**config.mk**
```make
export PLATFORM = ihp-sg13g2
export DESIGN_NAME = uart_rx_16x
export DESIGN_NICKNAME = d
export VERILOG_FILES = /design/src/rtl/uart_pkg.sv /design/src/rtl/uart_rx_sync.sv /design/src/rtl/uart_rx_16x.sv
export SDC_FILE = /design/constraint.sdc
export NUM_CORES = 1
export LEC_CHECK = 0
export ABC_AREA = 1
export BUFFER_PORTS_ARGS = -buffer_cell sg13g2_buf_2
export CAP_MARGIN = 15
export CORE_MARGIN = 30
export CORE_UTILIZATION = 35
export CTS_CLUSTER_SIZE = 8
export DETAILED_ROUTE_END_ITERATION = 12
export SLEW_MARGIN = 5
export SYNTH_ARGS = -nofsm -noshare
export SYNTH_HDL_FRONTEND = slang
export SYNTH_SLANG_ARGS = --single-unit
```
**constraint.sdc**
```tcl
create_clock -name clk -period 1.35 [get_ports clk]
set_input_delay 0.0675 -clock clk [delete_from_list [all_inputs] [get_ports clk]]
set_output_delay 0.0675 -clock clk [all_outputs]
set_load 0.02 [all_outputs]
```
**src/rtl/uart_pkg.sv**
```systemverilog
// uart_pkg: receiver state type and oversampling constants
package uart_pkg;
  typedef enum logic [2:0] {IDLE, START, DATA, PARITY, STOP, WAITHI} rx_state_t;
  localparam int OVERSAMPLE = 16;
  localparam logic [3:0] SAMPLE_PT = 4'd7;
  localparam int DATA_BITS = 8;
endpackage

```
**src/rtl/uart_rx_sync.sv**
```systemverilog
// uart_rx_sync: two-flop synchronizer for rx plus falling-edge detect on the synchronized line
module uart_rx_sync (
  input  logic clk,
  input  logic rst,
  input  logic rx,
  output logic rxs,
  output logic fall
);
  logic s1, prev;
  // shift rx through two flops and keep the previous synchronized value; line idles high
  always_ff @(posedge clk)
    if (!rst) {s1, rxs, prev} <= 3'b111;
    else {s1, rxs, prev} <= {rx, s1, rxs};
  assign fall = prev & ~rxs;
endmodule

```
**src/rtl/uart_rx_16x.sv**
```systemverilog
// uart_rx_16x: 8-bit + parity + stop UART receiver at 16x oversampling; UART_RX_PARITY_EN enables the parity check
module uart_rx_16x #(
  parameter logic PARITYMODE = 1'b0
) (
  input  logic       clk,
  input  logic       rst,
  input  logic       rx,
  output logic [7:0] dataout,
  output logic       rdsig,
  output logic       parity_err,
  output logic       frame_err,
  output logic       busy
);
  import uart_pkg::*;
`ifdef UART_RX_PARITY_EN
  localparam logic PAR_ON = 1'b1;
`else
  localparam logic PAR_ON = 1'b0;
`endif
  rx_state_t st;
  logic rxs, fall, pbad, smp;
  logic [3:0] cnt;
  logic [2:0] idx;
  logic [7:0] shift;
  uart_rx_sync u_sync (.clk(clk), .rst(rst), .rx(rx), .rxs(rxs), .fall(fall));
  // the tick counter is cleared on the detect edge, so tick 7 is the edge where it advances 6->7; it then wraps every 16 ticks
  assign smp = cnt + 4'd1 == SAMPLE_PT;
  // frame sequencer: mid-bit sampling of start, data, parity and stop; results and rdsig registered on the stop sample
  always_ff @(posedge clk)
    if (!rst) begin
      st <= IDLE;
      cnt <= '0;
      idx <= '0;
      shift <= '0;
      pbad <= 1'b0;
      dataout <= '0;
      rdsig <= 1'b0;
      parity_err <= 1'b0;
      frame_err <= 1'b0;
      busy <= 1'b0;
    end else begin
      rdsig <= 1'b0;
      cnt <= st == IDLE ? 4'd0 : cnt + 4'd1;
      case (st)
        IDLE: if (fall) begin
          st <= START;
          busy <= 1'b1;
        end
        START: if (smp) begin
          st <= rxs ? IDLE : DATA;
          busy <= ~rxs;
          idx <= '0;
        end
        DATA: if (smp) begin
          shift <= {rxs, shift[7:1]};
          idx <= idx + 3'd1;
          if (idx == 3'(DATA_BITS - 1)) st <= PARITY;
        end
        PARITY: if (smp) begin
          pbad <= PAR_ON & (rxs ^ (^shift) ^ PARITYMODE);
          st <= STOP;
        end
        STOP: if (smp) begin
          dataout <= shift;
          parity_err <= pbad;
          frame_err <= ~rxs;
          rdsig <= 1'b1;
          st <= rxs ? IDLE : WAITHI;
          busy <= ~rxs;
        end
        WAITHI: if (rxs) begin
          st <= IDLE;
          busy <= 1'b0;
        end
        default: begin
          st <= IDLE;
          busy <= 1'b0;
        end
      endcase
    end
endmodule

```
* Word level (Yosys, flattened, before mapping)
Index checks and enable logic that the tools add are counted.
** Operators by class
- Muxes and demuxes :: 18
- Reductions and logical operators :: 11
- Bitwise gates (word level) :: 4
- Add/subtract/negate cells :: 2
- Shifts and indexed selects :: 0
- $lt $le $gt $ge :: 0
- Divide/modulo/power cells :: 0
- Equality and inequality tests :: 15
- $mul :: 0
** Operators by type and width (count)
- two-way mux 3 bit :: 10
- case mux 3 bit (6 select lines) :: 1
- != test 2 bit, second input constant :: 6
- equality test 3 bit, second input constant :: 3
- AND reduction 7 bit :: 1
- equality test 3 x 2 -> 1 bit, second input constant :: 2
- case mux 3 bit (2 select lines) :: 1
- AND reduction 2 bit :: 3
- OR reduction 2 bit :: 3
- adder 4 x 1 -> 4 bit, second input constant :: 1
- equality test 4 x 3 -> 1 bit, second input constant :: 1
- two-way mux 1 bit :: 4
- != test 2 x 1 -> 1 bit, second input constant :: 2
- case mux 1 bit (4 select lines) :: 1
- AND reduction 4 bit :: 1
- adder 3 x 1 -> 3 bit, second input constant :: 1
- equality test 3 x 1 -> 1 bit, second input constant :: 1
- zero test 3 bit :: 1
- inverter 1 bit :: 3
- AND reduction 3 bit :: 1
- two-way mux 2 bit :: 1
- nonzero test 2 bit :: 1
- bitwise AND 1 bit :: 1
** Word-level totals
- Input port bits :: 3
- Logic and storage cells :: 61
- ROM bits :: 0
- Bits in latches :: 0
- Bits in registers :: 32
- Bits in writable memories :: 0
- Output and inout bits :: 12
- Memories :: 0

* Depth between registers and ports, before layout
Gate-level depths: netlist of the first run.
- Word-level depth :: 4
- Mapped depth :: 9
- Gate-level depth less buffers :: 9

* Hierarchy
A second synthesis of the first run with hierarchy kept.
** Second synthesis, totals
- Cell total of the unflattened synthesis :: 176
- Area, all modules :: 2772.4 um2
** By module, submodules not included
- uart_rx_16x :: area each 2545.6 um2, cells an instance 164, instances 1, seq. area each 1420.7 um2
- uart_rx_sync :: area each 226.8 um2, cells an instance 12, instances 1, seq. area each 147.0 um2

* Worst setup path after synthesis of the first run
Ideal clock, no wire load.
- Path kind :: register to register
- Start point :: register cnt[1]
- End point :: register shift[7]
- Slack :: 0.403 ns
- Clock period less this slack :: 0.947 ns
- Buffers on the path :: 1
- Cell stages (with the launch flop) :: 9
- Data required time :: 1.228 ns
- Setup time :: 0.122 ns
- Data arrival time :: 0.824 ns
- Cell sequence :: dfrbpq_1 -> inv_2 -> nor2_2 -> nand3_1 -> inv_2 -> nand2_2 -> buf_8 -> o21ai_1 -> a21oi_1
** Between the ends
- Longest elaborated chain between the ends :: 3
** RTL lines
- start: declaration :: line uart_rx_16x.sv:22 : logic [3:0] cnt;
- start signal: assignment :: line uart_rx_16x.sv:43 : cnt <= st == IDLE ? 4'd0 : cnt + 4'd1;
- adder 4 x 1 -> 4 bit :: line uart_rx_16x.sv:27 : assign smp = cnt + 4'd1 == SAMPLE_PT;
- equality test 4 x 3 -> 1 bit :: line uart_rx_16x.sv:27
- AND reduction 2 bit (no source line)
- end signal: assignment :: line uart_rx_16x.sv:55 : shift <= {rxs, shift[7:1]};
- end: declaration :: line uart_rx_16x.sv:24 : logic [7:0] shift;
Every way passes these cells.
A chain may end at the register's enable or synchronous reset.

* Worst setup path after layout of the first run
- Start point :: register cnt[1]
- End point :: register dataout[2]
** Between the ends
- Longest elaborated chain between the ends :: 3
** RTL lines
- adder 4 x 1 -> 4 bit :: line uart_rx_16x.sv:27
- equality test 4 x 3 -> 1 bit :: line uart_rx_16x.sv:27
- AND reduction 2 bit (no source line)
- end signal: assignment :: line uart_rx_16x.sv:64 : dataout <= shift;
- end: declaration :: line uart_rx_16x.sv:8 : output logic [7:0] dataout,
Every way passes these cells.

==> results.yml, run 1 <==
die:
  taps: 0
  die_width_um: 148
  rows: 23
  core_um2: 7600
  ios: 15
  die_y_um: 148
  die-area_um2: 21900
  initial_core_util_pct: 35.6
clock_network:
  numCtsBuffers: 9
  cts_tree: "built"
  cts_buffer_depth: 2
  clkTransAtPathRegs_ps: 40
  cts_resized: 0
  cts.root.buffer_cell: "buf_4"
  post-cts-setup-buffers: 0
  postCtsHoldBufs: 0
  clock_latency_ps: 220
  htree_levels: 3
  cts.sinks: 32
finish:
  area_growth_pct: 16.6
  final_area_um2: 3150
  diodes: 0
  final_util_pct: 41.5
  drive_gt1_share_pct: 12.1
  fin_cells: 223
  nNetsFinal: 228
place:
  post_dp_cell_area_um2: 3020
  dpl.hpwl_mm: 3.20
  portBuffers: 13
  place.gp.congestion: 0.507
  post-place-ws_ps: 179
  dp.cells: 214
pwr:
  p_comb_share_pct: 17.5
  powerDensity_nw_per_um2: 722
  p_sw_share_pct: 22.6
  p_int_mw: 1.76
  finalPower_mw: 2.27
  switching_power_uw: 515
  p_leak_nw: 286
  sequentialPowerShare_pct: 62.5
  ir_drop_mv: 5.32
  clockPowerShare_pct: 20.0
detailed_routing:
  drt_iter0_drc: 57
  vias: 1170
  routed_wl_mm: 4.08
  ant_nets: 0
  metal3_length_mm: 1.91
  drt_pass1_iterations: 4
  routedWlPerCell_um: 18.3
  routed.top_layer: "Metal4"
  drt-metal2-wl_mm: 2.12
  metal4_length_um: 57
  drt-vias-per-instance: 5.25
  drc: 0
global_routing:
  track_usage_pct: 2.78
  grt_pass1_wl_mm: 6.54
  first_global_vias: 1155
  grt_overflow: 0
  antenna_found_initial: 0
  grt_max_degree: 9
sta:
  setup_violations: 0
  finClkSkew_ps: 2.32
  drv_slew: 0
  rsz0062_at_grt: "no"
  min_period_ps: 1190
  post-route-period-util_pct: 88.0
  setup_tns_ps: 0
  max_freq_ghz: 0.842
  finalHoldViolations: 0
  whs_ps: 27.8
  max_slew.worst_pin.slew_ps: 228
  max-slew-margin-rel_pct: 90.9
  drv_fanout: 0
  postLayoutSetupSlackWorst_ps: 163
synthesis:
  ys_seq_elements: 32
  syn_inst: 168
  syn_area_um2: 2700
  yosysUniqueCellTypes: 22
  ys.warnings.count: 1
  ys_seq_area_share_pct: 58.0
  syn_area_per_cell_um2: 16.1
setup_path:
  startpoint_type: "flip-flop"
  arrival_ps: 1280
  crit_fanout: 8
  crit_path_end_kind: "flip-flop"
  cp.required_ps: 1440
  critPathKind: "flip-flop to flip-flop"
run:
  cap_violations: 0
worst_hold_path:
  hold_path.class: "primary input to flip-flop"
run_status:
  status: "finished clean"
[per-layer routing]
metal / vias to the layer above / track usage, %
Metal2: 503 / 6.54
Metal5: - / 0
Metal1: 653 / -
Metal4: 0 / 0
Metal3: 14 / 4.74
[worst max-delay path: stages (launching register included)]
cell,delay [ps]
dfrbpq_1,210
inv_2,40
nor2_2,40
nand3_1,190
nor2_2,240
buf_1,200
o21ai_1,80
a21oi_1,70
[synthesized netlist by cell type]
cell type	count	area (um^2)
nor3_1	11	99.8
nand2_1	16	116
nor2b_1	2	18.1
tielo	1	7.26
and2_1	1	9.07
nand3_1	5	45.4
dfrbpq_1	32	1570
buf_4	1	14.5
nand2b_1	3	27.2
tiehi	1	7.26
nor2_1	17	123
nor2_2	2	21.8
buf_1	3	21.8
buf_8	2	47.2
nand2_2	1	10.9
a22oi_1	1	10.8
inv_1	20	109
o21ai_1	21	191
or2_1	1	9.07
a21oi_1	24	218
a21o_1	1	12.7
inv_2	2	14.5
[area by class of cell]
class	count	area (um^2)
Inverter	22	123
Tie cell	33	240
Multi-Input combinational cell	106	913
Sequential cell	32	1570
Fill cell	484	4450
Clock buffer	9	131
Timing Repair Buffer	21	176
[sequential cells by signal, indices dropped and copies added (netlist names)]
name,flops
rdsig,1
busy,1
cnt,4
u_sync.s1,1
st,3
shift,8
u_sync.prev,1
dataout,8
idx,3
u_sync.rxs,1
frame_err,1
[power by group through the flow]
stage	logic [mW]	registers, mW	clock network (mW)
6_report	0.397	1.42	0.455
5_1_grt	0.445	1.43	0.509
4_1_cts	0.392	1.42	0.475
3_5_place_dp	0.390	1.44	0
3_3_place_gp	0.394	1.43	0
2_1_floorplan	0.315	1.43	0
[final timing paths]
| path | from | to | slack [ps] | cells after the start |
|---|---|---|---|---|
| min reg2reg | u_sync.s1 | u_sync.rxs | 280 | 1 |
| max | cnt[1] | dataout[2] | 160 | 7 |
| min | rx | u_sync.s1 | 30 | 2 |
| max reg2reg | cnt[1] | dataout[2] | 160 | 7 |
[logic make-up (layout without fill, tap and decap cells)]
| logic type | count (synthesis) | after routing | synth area share [%] |
|---|---|---|---|
| other | 2 | 33 | 0.537 |
| buffers and inverters | 28 | 52 | 7.66 |
| and+or+nand+nor | 59 | 59 | 17.8 |
| AOI/OAI and AO/OA | 47 | 47 | 16.0 |
| DFF | 32 | 32 | 58.0 |
[placed cells by master (no fill, tap or decap), types with 2 or more instances in the layout]
master	Yosys	final
a21oi_1	24	24
buf_1	3	8
buf_2	0	13
buf_4	1	9
dfrbpq_1	32	32
inv_1	20	20
inv_2	2	2
nand2_1	16	16
nand2b_1	3	3
nand3_1	5	5
nor2_1	17	17
nor2_2	2	2
nor2b_1	2	2
nor3_1	11	11
o21ai_1	21	21
tiehi	1	32
(Power assumes the default switching activity.)
==> inputs of run 2 (changes only) <==
--- a/config.mk
+++ b/config.mk
@@ -12,6 +12,7 @@
 export CORE_UTILIZATION = 35
 export CTS_CLUSTER_SIZE = 8
 export DETAILED_ROUTE_END_ITERATION = 12
+export REMOVE_ABC_BUFFERS = 1
 export SLEW_MARGIN = 5
 export SYNTH_ARGS = -nofsm -noshare
 export SYNTH_HDL_FRONTEND = slang
==> results.yml, run 2 (synthesis results as in run 1) <==
run_status:
  status: "finished clean"
finish:
  fill_cells: 492
  multi_input_area_um2: 913
  mostFrequentLayoutCells: "32 x dfrbpq_1, 32 x tiehi, 24 x a21oi_1"
  top_regs: "dataout: 8 flops, shift: 8 flops, cnt: 4 flops"
  ff_latch_area_um2: 1570
  final_area_um2: 3160
  area_growth_pct: 17.0
  diodes: 0
  nNetsFinal: 228
  drive_gt1_share_pct: 12.6
setup_path:
  arrival_ps: 1270
  crit_path_end_kind: "flip-flop"
  critPathKind: "flip-flop to flip-flop"
  startpoint_type: "flip-flop"
  cp.required_ps: 1450
  crit_fanout: 7
clock_network:
  cts_resized: 0
  post-cts-setup-buffers: 0
  numCtsBuffers: 9
  cts_buffer_depth: 2
  clkTransAtPathRegs_ps: 40
  postCtsHoldBufs: 1
  cts.root.buffer_cell: "buf_4"
  clock_latency_ps: 220
  htree_levels: 3
  cts.sinks: 32
  cts_tree: "built"
place:
  portBuffers: 13
  place.gp.congestion: 0.482
  post-place-ws_ps: 219
  dpl.hpwl_mm: 3.32
  post_dp_cell_area_um2: 3010
detailed_routing:
  routed_wl_mm: 4.27
  routedWlPerCell_um: 19.1
  drt_iter0_drc: 42
  drt-vias-per-instance: 5.37
  ant_nets: 0
  vias: 1198
  drt_pass1_iterations: 4
  drc: 0
sta:
  postLayoutSetupSlackWorst_ps: 181
  setup_tns_ps: 0
  rsz0062_at_grt: "no"
  finalHoldViolations: 0
  setup_violations: 0
  max-slew-margin-rel_pct: 91.2
  post-route-period-util_pct: 86.6
  min_period_ps: 1170
  drv_fanout: 0
  max_freq_ghz: 0.855
  drv_slew: 0
  finClkSkew_ps: 3.09
  max_slew.worst_pin.slew_ps: 220
die:
  taps: 0
  core_um2: 7600
  die_y_um: 148
  die_width_um: 148
  die-area_um2: 21900
  initial_core_util_pct: 35.6
  ios: 15
  rows: 23
run:
  cap_violations: 0
global_routing:
  first_global_vias: 1186
  grt_pass1_wl_mm: 6.98
  track_usage_pct: 2.94
  grt_overflow: 0
  grt_max_degree: 9
  antenna_found_initial: 0
pwr:
  p_leak_nw: 284
  ir_drop_mv: 6.12
  powerDensity_nw_per_um2: 725
worst_hold_path:
  hold_path.class: "primary input to flip-flop"
## run 2: cell count changes in the layout (fill, tap and decap cells not counted)
cell | previous run | this run
buf_1 | 8 | 6
buf_2 | 13 | 14
dlygate4sd3_1 | 0 | 1
## run 2: power breakdown
group / switching [mW] / internal (mW)
clock: 0.212 / 0.243
combinational: 0.269 / 0.143
sequential: 0.0497 / 1.37
## run 2: final cells by class
type | count | area share, %
clock buffers | 9 | 4.13
repair buffers | 21 | 5.91
flip-flops and latches | 32 | 49.6
tie cells | 33 | 7.58
multi-input cells | 106 | 28.9
inverters | 22 | 3.90
## run 2: per-stage QoR
step	power [mW]	util, %	hold WS (ps)	std cells
after floorplan	1.74	-	136	193
after global placement	1.84	39.7	230	213
after detailed placement	1.84	39.7	233	213
after CTS	2.30	41.6	53.3	223
after global routing	2.41	41.6	50.5	223
final	2.29	41.6	53.8	223
## run 2: path summary, 6_finish.rpt
path	from	endpoint	slack (ps)	cells past startpoint
setup / recovery	st[2]	frame_err	180	8
hold / removal	rst	st[2]	50	3
setup reg to reg	st[2]	frame_err	180	8
hold reg to reg	u_sync.s1	u_sync.rxs	270	1
## run 2: routing by layer
layer	vias up	wire length, um	GRT usage [%]
Metal1	658	-	-
Metal2	517	2420	7.46
Metal4	0	62	0
Metal5	-	0	0
Metal3	23	1790	4.61
## run 2: critical path, cell delays in order, from the launching register on
cell and delay [ps]:
dfrbpq_1 240, inv_1 80, nor2_1 90, nand2_1 120
nor2_2 180, buf_2 170, inv_1 60, a22oi_1 80
nor2_1 40
